--- src/rtl/dct_serial_pkg.sv ---
// Shared definitions for the bit-serial DCT datapath front end.
// Holds default operand geometry, the feeder FSM encoding and small helpers
// used to size frame counters from module parameters.
package dct_serial_pkg;

    localparam int unsigned DEF_W     = 8;
    localparam int unsigned DEF_GUARD = 1;
    localparam int unsigned L         = DEF_W + DEF_GUARD;
    localparam int unsigned CNT_W     = $clog2(L);

    // Feeder FSM encoding
    localparam logic [0:0] ST_IDLE  = 1'b0;
    localparam logic [0:0] ST_SHIFT = 1'b1;

    function automatic int unsigned frame_len(input int unsigned w, input int unsigned guard);
        return w + guard;
    endfunction

    // A one-bit frame still needs a one-bit counter.
    function automatic int unsigned cnt_width(input int unsigned len);
        return (len > 1) ? $clog2(len) : 1;
    endfunction

endpackage

--- src/rtl/serial_shift_lane.sv ---
// One operand lane of the serial feeder: parallel load, LSB-first right shift,
// and guard-bit extension.
// Ports:
//   clk     - clock, rising edge
//   reset   - synchronous active-high reset
//   load    - capture din into the shifter (wins over shift)
//   shift   - advance to the next bit
//   din     - parallel operand
//   bit_out - current serial bit (shifter LSB)
module serial_shift_lane
    import dct_serial_pkg::*;
#(
    parameter int unsigned W      = DEF_W,
    parameter int unsigned GUARD  = DEF_GUARD,
    parameter bit          SIGNED = 1'b1
) (
    input  logic         clk,
    input  logic         reset,
    input  logic         load,
    input  logic         shift,
    input  logic [W-1:0] din,
    output logic         bit_out
);

    // With no guard bits the fill value is never observed, so skip the sign flop use.
    localparam bit EXT_USED = SIGNED && (GUARD != 0);

    logic [W-1:0] sr;
    logic [W-1:0] sr_shifted;
    logic         ext;

    // The extension bit is shifted in at the top, so after W shifts the LSB
    // naturally presents the guard value without a bit-index mux.
    always_comb begin
        sr_shifted        = sr >> 1;
        sr_shifted[W-1]   = ext;
    end

    always_ff @(posedge clk) begin
        if (reset) begin
            sr  <= '0;
            ext <= 1'b0;
        end else if (load) begin
            sr  <= din;
            ext <= EXT_USED ? din[W-1] : 1'b0;
        end else if (shift) begin
            sr  <= sr_shifted;
        end
    end

    assign bit_out = sr[0];

endmodule

--- src/rtl/serial_operand_feeder.sv ---
// Parallel-to-serial front end for the bit-serial adder. Accepts operand pairs
// over valid/ready, emits each pair LSB-first as an L = W+GUARD bit frame with
// first_bit/last_bit markers. A one-entry holding register keeps frames gapless.
// Ports:
//   clk, reset           - clock and synchronous active-high reset
//   in_valid / in_ready  - operand pair handshake
//   a_in, b_in           - parallel operands
//   a_bit, b_bit         - serial bits of the current frame
//   bit_valid            - a frame bit is presented this cycle
//   first_bit, last_bit  - frame index 0 / index L-1
//   busy                 - frame in flight or holding register occupied
module serial_operand_feeder
    import dct_serial_pkg::*;
#(
    parameter int unsigned W      = DEF_W,
    parameter int unsigned GUARD  = DEF_GUARD,
    parameter bit          SIGNED = 1'b1
) (
    input  logic         clk,
    input  logic         reset,
    input  logic         in_valid,
    output logic         in_ready,
    input  logic [W-1:0] a_in,
    input  logic [W-1:0] b_in,
    output logic         a_bit,
    output logic         b_bit,
    output logic         bit_valid,
    output logic         first_bit,
    output logic         last_bit,
    output logic         busy
);

    localparam int unsigned FLEN = frame_len(W, GUARD);
    localparam int unsigned CW   = cnt_width(FLEN);
    localparam logic [CW-1:0] CNT_LAST = CW'(FLEN - 1);

    logic [0:0]   state_q, state_d;
    logic [CW-1:0] cnt_q, cnt_d;
    logic          hold_full_q, hold_full_d;
    logic [W-1:0]  hold_a_q, hold_b_q;

    logic          accept;
    logic          at_last;
    logic          hold_load;
    logic          load;
    logic          shift;
    logic [W-1:0]  load_a, load_b;
    logic          lane_a, lane_b;

    assign in_ready = !hold_full_q;
    assign accept   = in_valid && in_ready;
    assign at_last  = (cnt_q == CNT_LAST);

    always_comb begin
        state_d     = state_q;
        cnt_d       = cnt_q;
        hold_full_d = hold_full_q;
        hold_load   = 1'b0;
        load        = 1'b0;
        shift       = 1'b0;
        load_a      = a_in;
        load_b      = b_in;
        case (state_q)
            ST_IDLE: begin
                if (accept) begin
                    load    = 1'b1;
                    cnt_d   = '0;
                    state_d = ST_SHIFT;
                end
            end
            default: begin
                if (!at_last) begin
                    cnt_d = cnt_q + CW'(1);
                    shift = 1'b1;
                    if (accept) begin
                        hold_load   = 1'b1;
                        hold_full_d = 1'b1;
                    end
                end else if (hold_full_q) begin
                    // Held pair takes precedence; in_ready is low so no accept can collide.
                    load        = 1'b1;
                    load_a      = hold_a_q;
                    load_b      = hold_b_q;
                    hold_full_d = 1'b0;
                    cnt_d       = '0;
                end else if (accept) begin
                    load  = 1'b1;
                    cnt_d = '0;
                end else begin
                    state_d = ST_IDLE;
                end
            end
        endcase
    end

    always_ff @(posedge clk) begin
        if (reset) begin
            state_q     <= ST_IDLE;
            cnt_q       <= '0;
            hold_full_q <= 1'b0;
        end else begin
            state_q     <= state_d;
            cnt_q       <= cnt_d;
            hold_full_q <= hold_full_d;
        end
    end

    // Payload only; validity is tracked by hold_full_q.
    always_ff @(posedge clk) begin
        if (hold_load) begin
            hold_a_q <= a_in;
            hold_b_q <= b_in;
        end
    end

    serial_shift_lane #(
        .W      (W),
        .GUARD  (GUARD),
        .SIGNED (SIGNED)
    ) u_lane_a (
        .clk     (clk),
        .reset   (reset),
        .load    (load),
        .shift   (shift),
        .din     (load_a),
        .bit_out (lane_a)
    );

    serial_shift_lane #(
        .W      (W),
        .GUARD  (GUARD),
        .SIGNED (SIGNED)
    ) u_lane_b (
        .clk     (clk),
        .reset   (reset),
        .load    (load),
        .shift   (shift),
        .din     (load_b),
        .bit_out (lane_b)
    );

    assign bit_valid = (state_q == ST_SHIFT);
    assign a_bit     = bit_valid && lane_a;
    assign b_bit     = bit_valid && lane_b;
    assign first_bit = bit_valid && (cnt_q == '0);
    assign last_bit  = bit_valid && at_last;
    assign busy      = bit_valid || hold_full_q;

endmodule

--- config.mk ---
export PLATFORM = ihp-sg13g2
export DESIGN_NAME = serial_operand_feeder
export DESIGN_NICKNAME = d
export VERILOG_FILES = /design/src/rtl/dct_serial_pkg.sv /design/src/rtl/serial_shift_lane.sv /design/src/rtl/serial_operand_feeder.sv
export SDC_FILE = /design/constraint.sdc
export NUM_CORES = 1
export LEC_CHECK = 0
export BUFFER_PORTS_ARGS = -buffer_cell sg13g2_buf_4
export CAP_MARGIN = 20
export CORE_MARGIN = 35
export CORE_UTILIZATION = 58
export DETAILED_ROUTE_END_ITERATION = 8
export GPL_TIMING_DRIVEN = 0
export PLACE_DENSITY = 0.81
export REMOVE_ABC_BUFFERS = 1
export SLEW_MARGIN = 20
export SYNTH_ARGS = -nofsm -noshare
export SYNTH_HDL_FRONTEND = slang
export SYNTH_HIERARCHICAL = 1
export SYNTH_SLANG_ARGS = --single-unit
--- constraint.sdc ---
create_clock -name clk -period 2.1 [get_ports clk]
set_clock_uncertainty 0.2 [all_clocks]
set_input_delay 0.315 -clock clk [delete_from_list [all_inputs] [get_ports clk]]
set_output_delay 0.315 -clock clk [all_outputs]
set_load 0.02 [all_outputs]
==> flow_metrics.tcl, run 1 <==
set metrics [dict create \
    outcome "completed" \
    fillerInstances 320 \
    totalPowerFinal_mw 1.84 \
    period_minus_slack_ns 1.91 \
    fin_ws_ns 0.187 \
    h-tree-depth 3 \
    regToRegSetupSlack_ns 0.19 \
    placed_cell_area_um2 4470 \
    antenna_found_initial 0 \
    syn_area_um2 3950 \
    die_w_um 153 \
    whs_ns 0.0779 \
    worst_slew_pin_slew_ns 0.291 \
    drc 0 \
    required_ns 2.01 \
    final_cell_mix "mux2_1 (43), dfrbpq_1 (40), tiehi (40)" \
    fin_cells 276 \
    final_max_slew_viol_count 0 \
    seqCellArea_um2 1960 \
    tritoncts "built" \
    wl_per_cell_um 22.7 \
    start_kind "flop" \
    drv_fanout 0 \
    track_usage_pct 3.74 \
    ctsHoldBuffers 0 \
    drtAntennaViolNets 0 \
    place_inst 267 \
    multi_input_comb_area_um2 1710 \
    final-hold-violation-count 0 \
    layout.nets 297 \
    ys_types 26 \
    design.core.area_um2 6520 \
    wl_metal2_um 3450 \
    tapCellCount 0 \
    pin_count 26 \
    via_per_inst 5.24 \
    root_buffer "buf_4" \
    grt_pass1_vias 1510 \
    metal4_length_um 33 \
    layout_commonest_cell "mux2_1" \
    ys_warn_count 5 \
    drive_gt1_share_pct 17.0 \
    die_height_um 153 \
    clock_sinks 40 \
    pre_cts_ws_ns -0.0487 \
    insertion_delay_ns 0.23 \
    synthCells 198 \
    yosysSeqAreaShare_pct 49.6 \
    drv_cap 0 \
    arrival_ns 1.82 \
    cts_buffers 9 \
    overflow 0 \
    relSlewSlack_pct 88.4 \
    rsz0062_at_grt "false" \
    powerDensity_nw_per_um2 399 \
    peakVddDrop_mv 2.70 \
    port_buffers 25 \
    fin_crit_sh_pct 91.1 \
    cts_setup_buffers 0 \
    dr_wl_metal3_um 2780 \
    syn_area_per_cell_um2 20.0 \
    initialDrtViolationCount 104 \
    vias 1446 \
    path_clk_slew_ns 0.04 \
    endpoint_kind "flop" \
    num_rows 21 \
    hpwl_um 4870 \
    hold_class "primary input to flop" \
    max_freq_ghz 0.523 \
    gp_congestion 0.496 \
    grt_pass1_wl_um 9750 \
    clockBufferDepth 2 \
    antennaDiodeCount 0 \
    start_util_pct 60.7 \
    fin_area_um2 4620 \
    synthToLayoutAreaGrowth_pct 16.9 \
    wirelength_um 6260 \
    grt_max_degree 9 \
    first_pass_iters 4 \
    crit_type "flop to flop" \
    crit_fanout 8 \
    setup_viol 0 \
    die_area_um2 23300 \
    p_leak_nw 143 \
    ys_ff_latch 40 \
]
-- cells by family after synthesis --
logic type	synth area share, %
simple gates	12.8
other cells	0.551
buf+inv	6.79
mux	22.8
flops	49.6
compound gates	7.57
-- worst paths after layout --
| check | cells after the start | to | start |
|---|---|---|---|
| setup / recovery | 11 | u_lane_b/sr[1] | bit_valid |
| hold / removal | 2 | hold_a_q[3] | a_in[3] |
| setup reg to reg | 11 | u_lane_b/sr[1] | bit_valid |
| hold reg to reg | 2 | u_lane_a/ext | u_lane_a/ext |
-- synth_stat cells (all sizes together) --
cell type	number	area (um2)
and2	4	36.3
nand3b	1	12.7
or2	2	20.0
a21oi	9	81.6
a21o	2	25.4
buf	12	252
inv	3	16.3
and3	1	12.7
mux2	49	900
o21ai	20	181
nand2	7	50.8
nand2b	19	172
nor2b	2	18.1
dfrbpq	40	1960
nor2	19	142
tiehi	3	21.8
or3	1	12.7
a22oi	1	10.8
nor3	3	27.2
-- per-layer routing --
metal   GRT usage [%]  share of wire, %
Metal5              0                 0
Metal4              0              0.53
Metal3           5.86                44
Metal2           9.46                55
-- metrics by stage --
| step | setup TNS, ns | utilization, % |
|---|---|---|
| 2_1_floorplan | 0 | - |
| 4_1_cts | 0 | 70.6 |
| 3_3_place_gp | -4.15 | 66.5 |
| 3_5_place_dp | -0.349 | 68.6 |
| 5_1_grt | 0 | 70.9 |
| 6_report | 0 | 70.9 |
-- worst max-delay path: stages (launching register included) --
cell and delay, ns:
dfrbpq_1 0.18, buf_1 0.15, inv_1 0.13, nor3_2 0.14, and3_1 0.22, buf_4 0.16, a21o_1 0.11, buf_1 0.15
buf_2 0.16, nand2b_1 0.08, o21ai_1 0.05, nor2_1 0.05
-- report_power, final --
part / total, mW / switching (mW) / internal, mW
clock network: 0.321 / 0.164 / 0.157
registers: 1.25 / 0.0438 / 1.20
logic: 0.274 / 0.113 / 0.161
-- state kept, by name (all words and copies together), names as in the netlist --
signal / count
u_lane_b/ext: 1
u_lane_b/sr: 8
cnt_q: 4
hold_b_q: 8
bit_valid: 1
hold_full_q: 1
u_lane_a/sr: 8
u_lane_a/ext: 1
hold_a_q: 8
-- final cells by class --
class,count,area share (%)
flip-flops and latches,40,42.4
clock buffers,9,2.83
inverters,3,0.353
multi-input cells,140,37.0
repair buffers,44,11.1
tie cells,40,6.28
-- repair_timing --
action,4_1_cts,5_1_grt
resized for setup,1,5
pin swaps,0,0
setup endpoints to repair,11,17
No activity file was read; power rests on OpenSTA's default activity.
==> run 2: changes to the inputs <==
PLACE_DENSITY = default   (was 0.81)
PLACE_DENSITY_LB_ADDON = 0.3   (was default)
==> run 2 against run 1 <==
- critical path depth unchanged
- sequential power about the same
- global-route usage increased by 0.083 points
- combinational power about the same
- non-clock buffer count decreased by 1
- wire length increased by 2.0%
- largest power group unchanged
- via count decreased by 0.21%
- total power increased by 0.19%
- register-to-register slack about the same
- sequential share of layout area increased by 0.050 points
- final area decreased by 0.12%
- clock power about the same
==> flow_metrics.tcl, run 2 (same netlist as run 1, synthesis figures left out) <==
set metrics [dict create \
    outcome "completed" \
    num_rows 21 \
    tapCellCount 0 \
    finish.utilization_pct 70.8 \
    antenna_found_initial 0 \
    worst-r2r-cell-count 11 \
    drc 0 \
    wl_per_cell_um 23.2 \
    root_buffer "buf_4" \
    clockBufferDepth 2 \
    final_max_slew_viol_count 0 \
    fillerInstances 309 \
    relSlewSlack_pct 88.4 \
    seqPwrFrac_pct 67.7 \
    multi_input_comb_area_um2 1710 \
    design.core.area_um2 6520 \
    crit_type "flop to flop" \
    crit_fanout 8 \
    drive_gt1_share_pct 17.5 \
    worst_slew_pin_slew_ns 0.292 \
    regToRegSetupSlack_ns 0.19 \
    fin_crit_sh_pct 91.1 \
    overflow 0 \
    synthToLayoutAreaGrowth_pct 16.8 \
    start_util_pct 60.7 \
    start_kind "flop" \
    setup_viol 0 \
    antennaDiodeCount 0 \
    insertion_delay_ns 0.23 \
    final_cell_mix "mux2_1 (43), dfrbpq_1 (40), tiehi (40)" \
    port_buffers 25 \
    arrival_ns 1.82 \
    whs_ns 0.0831 \
    p_leak_nw 146 \
    final-hold-violation-count 0 \
    pin_count 26 \
    p_switching_mw 0.324 \
    period_minus_slack_ns 1.91 \
    max_freq_ghz 0.523 \
    layout.nets 296 \
    gp_congestion 0.482 \
    path_clk_slew_ns 0.04 \
    grt_max_degree 9 \
    power.share.combinational_pct 14.8 \
    powerDensity_nw_per_um2 400 \
    hpwl_um 4950 \
    drv_cap 0 \
    drtAntennaViolNets 0 \
    tritoncts "built" \
    die_height_um 153 \
    clock_sinks 40 \
    track_usage_pct 3.82 \
    crit_start "bit_valid" \
    setup_tns_ns 0 \
    hold_class "primary input to flop" \
    wirelength_um 6390 \
    intPower_mw 1.52 \
    sw_frac_of_total_pct 17.6 \
    h-tree-depth 3 \
    die_area_um2 23300 \
    timing.rr.start "bit_valid" \
    die_w_um 153 \
    via_per_inst 5.25 \
    layout_commonest_cell "mux2_1" \
    p_clk_share_pct 17.5 \
    first_pass_iters 4 \
    cts_setup_buffers 0 \
    rsz0062_at_grt "false" \
    initialDrtViolationCount 104 \
    endpoint_kind "flop" \
    worstReg2RegEnd "u_lane_b/sr[7]" \
    peakVddDrop_mv 3.96 \
    crit_path_end "u_lane_b/sr[7]" \
    drv_fanout 0 \
    seqCellArea_um2 1960 \
    cts_buffers 9 \
    vias 1443 \
    grt_pass1_vias 1509 \
    grt_pass1_wl_um 9980 \
    required_ns 2.01 \
]
==> run 2: cell count changes in the layout (fill, tap and decap cells not counted) <==
cell,previous run,this run
buf_2,3,4
buf_1,15,13
==> run 2: layer usage <==
metal	track usage, %	vias up	routed length (um)
Metal4	0	0	28
Metal2	10.1	612	3650
Metal1	-	821	-
Metal3	5.69	10	2720
Metal5	0	-	0
==> run 2: timing repair <==
action | CTS | global route
endpoints found under the setup margin | 15 | 16
hold buffers | 0 | 0
resized for setup | 2 | 5
==> run 2: area by class of cell <==
| type | instances | share of cell area (%) |
|---|---|---|
| Sequential cell | 40 | 42.5 |
| Inverter | 3 | 0.354 |
| Clock buffer | 9 | 2.83 |
| Timing Repair Buffer | 43 | 11.0 |
| Multi-Input combinational cell | 140 | 37.1 |
| Tie cell | 40 | 6.29 |
==> run 2: through the flow <==
stage	power [mW]	worst slack, ns	area [um2]	cells
global route	1.92	0.0149	4620	275
floorplan	1.44	0.145	3970	223
global placement	1.51	-0.237	4330	248
finish	1.85	0.188	4620	275
CTS	1.86	0.0235	4600	275
detailed placement	1.53	-0.0888	4460	266
==> run 2: worst min-delay path by stage <==
stage / from / slack, ns / cells after the start / endpoint
after global placement: u_lane_a/ext / 0.1 / 2 / u_lane_a/ext
after floorplan: u_lane_a/ext / 0.08 / 2 / u_lane_a/ext
after detailed placement: u_lane_b/ext / 0.11 / 2 / u_lane_b/ext
after global routing: a_in[5] / 0.06 / 2 / hold_a_q[5]
after CTS: a_in[4] / 0.07 / 2 / hold_a_q[4]
final: a_in[4] / 0.08 / 2 / hold_a_q[4]
==> run 2: worst max-delay path, cell delays in order (launching register included) <==
cell	delay [ns]
dfrbpq_1	0.18
buf_1	0.17
inv_1	0.12
nor3_2	0.15
and3_1	0.22
buf_4	0.17
a21o_1	0.10
buf_1	0.15
buf_2	0.16
nand2b_1	0.07
o21ai_1	0.05
nor2_1	0.04
==> run 2: power groups by stage <==
stage	Sequential [mW]	Combinational [mW]	Clock, mW
after floorplan	1.25	0.191	0
after detailed placement	1.26	0.270	0
after global routing	1.26	0.301	0.359
final	1.25	0.274	0.323
after CTS	1.25	0.273	0.332
after global placement	1.26	0.250	0
==> run 3: changes to the inputs <==
CORE_UTILIZATION = 40   (was 58)
==> run 3 against run 2 <==
- worst hold slack got worse by 0.0023 ns
- sequential share of layout area increased by 0.050 points
- non-clock buffer count decreased by 1
- clock power up 2%
- critical path type unchanged
- sequential power hardly changed
- total power rose by 0.14%
- critical endpoint is now u_lane_b/sr[2]
- first-iteration DRC count shrank 63%
==> flow_metrics.tcl, run 3 (same netlist as run 1, synthesis figures left out) <==
set metrics [dict create \
    seqPwrFrac_pct 67.5 \
    wl_metal2_um 3560 \
    initialDrtViolationCount 39 \
    p_switching_mw 0.327 \
    fin_cells 274 \
    overflow 0 \
    sw_frac_of_total_pct 17.7 \
    intPower_mw 1.52 \
    cp.depth 11 \
    vias 1446 \
    drtAntennaViolNets 0 \
    drive_gt1_share_pct 18.2 \
    dr_wl_metal3_um 2920 \
    crit_buf_inv 5 \
    die_area_um2 28700 \
    cp_slowest_stage_delay_ns 0.21 \
    grt_pass1_wl_um 10300 \
    outcome "completed" \
    via_per_inst 5.28 \
    clockBufferDepth 2 \
    port_buffers 25 \
    crit_family "buffers and inverters" \
    worst-r2r-cell-count 11 \
    cts_setup_buffers 0 \
    totalPowerFinal_mw 1.85 \
    fillerInstances 549 \
    endpoint_kind "flop" \
    clock_sinks 40 \
    layout_commonest_cell "mux2_1" \
    hold_class "primary input to flop" \
    antenna_found_initial 0 \
    worst_slew_pin_slew_ns 0.313 \
    design.core.area_um2 9390 \
    start_util_pct 42.1 \
    crit_path_top_delay_cell "and3_2" \
    tapCellCount 0 \
    powerDensity_nw_per_um2 401 \
    crit_type "flop to flop" \
    final-hold-violation-count 0 \
    max_freq_ghz 0.532 \
    peakVddDrop_mv 2.53 \
    final_cell_mix "mux2_1 (43), dfrbpq_1 (40), tiehi (40)" \
    gp_congestion 0.474 \
    wirelength_um 6510 \
    first_pass_iters 4 \
    num_rows 25 \
    place_inst 265 \
    layout.nets 295 \
    antennaDiodeCount 0 \
    grt_max_degree 9 \
    hpwl_um 4990 \
    tritoncts "built" \
    cts_buffers 9 \
    relSlewSlack_pct 87.5 \
    p_clk_share_pct 17.8 \
    min_delay_path_depth 2 \
    cpMostUsedCell "buf_1" \
    final_max_slew_viol_count 0 \
    period_minus_slack_ns 1.88 \
    root_buffer "buf_4" \
    start_kind "flop" \
    grt_pass1_vias 1609 \
    die_w_um 169 \
    rsz0062_at_grt "false" \
    arrival_ns 1.79 \
    fin_crit_sh_pct 89.5 \
    path_clk_slew_ns 0.04 \
    die_height_um 169 \
    power.share.combinational_pct 14.7 \
    pin_count 26 \
    drv_cap 0 \
    synthToLayoutAreaGrowth_pct 16.6 \
    insertion_delay_ns 0.23 \
    drv_fanout 0 \
    metal4_length_um 37 \
    h-tree-depth 3 \
    drc 0 \
    crit_fanout 8 \
    wl_per_cell_um 23.8 \
    p_leak_nw 323 \
    required_ns 2.01 \
    worstPathCellList "buf_1 > inv_1 > nor3_2 > and3_2 > buf_4 > a21o_1 > buf_1 > buf_2 > nand2b_1 > o21ai_1 > nor2_1" \
    setup_viol 0 \
    track_usage_pct 3.23 \
]
-- run 3: area by class of cell --
type | count | area [um2] | area share [%]
Tie cell | 40 | 290 | 6.30
Multi-Input combinational cell | 140 | 1710 | 37.1
Timing Repair Buffer | 42 | 503 | 10.9
Clock buffer | 9 | 131 | 2.83
Inverter | 3 | 16.3 | 0.354
Sequential cell | 40 | 1960 | 42.5
-- run 3: worst paths after layout --
check	startpoint	to	slack, ns
setup / recovery	bit_valid	u_lane_b/sr[2]	0.22
hold / removal	b_in[1]	hold_b_q[1]	0.08
setup reg to reg	bit_valid	u_lane_b/sr[2]	0.22
hold reg to reg	u_lane_b/ext	u_lane_b/ext	0.11
-- run 3: worst reg2reg max path, stage by stage (launching register included) --
cell	delay, ns
dfrbpq_1	0.19
buf_1	0.16
inv_1	0.12
nor3_2	0.14
and3_2	0.21
buf_4	0.15
a21o_1	0.12
buf_1	0.16
buf_2	0.16
nand2b_1	0.08
o21ai_1	0.05
nor2_1	0.04
-- run 3: timing repair --
action / 4_1_cts / 5_1_grt
setup endpoints to repair: 17 / 17
pin swaps: 0 / 0
hold buffers: 0 / 0
resized for setup: 3 / 6
-- run 3: power groups by stage --
stage / sequential [mW] / clock [mW] / combinational (mW)
after detailed placement: 1.26 / 0 / 0.269
final: 1.25 / 0.329 / 0.271
after CTS: 1.25 / 0.342 / 0.273
after floorplan: 1.25 / 0 / 0.191
after global routing: 1.26 / 0.369 / 0.302
after global placement: 1.26 / 0 / 0.252
-- run 3: through the flow --
| step | hold slack (ns) | worst slack [ns] | util (%) | cell area (um2) | TNS (ns) |
|---|---|---|---|---|---|
| after floorplan | 0.0770 | 0.145 | - | 3970 | 0 |
| after global placement | 0.0990 | -0.320 | 46.1 | 4330 | -5.33 |
| after CTS | 0.0682 | 0.0138 | 48.9 | 4590 | 0 |
| after detailed placement | 0.105 | -0.156 | 47.5 | 4460 | -1.56 |
| after global routing | 0.0563 | 0.0492 | 49.1 | 4610 | 0 |
| final | 0.0808 | 0.221 | 49.1 | 4610 | 0 |
-- run 3: routing by layer --
layer   global-route usage [%]  part of all wire (%)  up-vias
Metal5                       0                     0        -
Metal4                       0                  0.57        0
Metal3                    5.34                    45        6
Metal2                    7.83                    55      617
Metal1                       -                     -      823
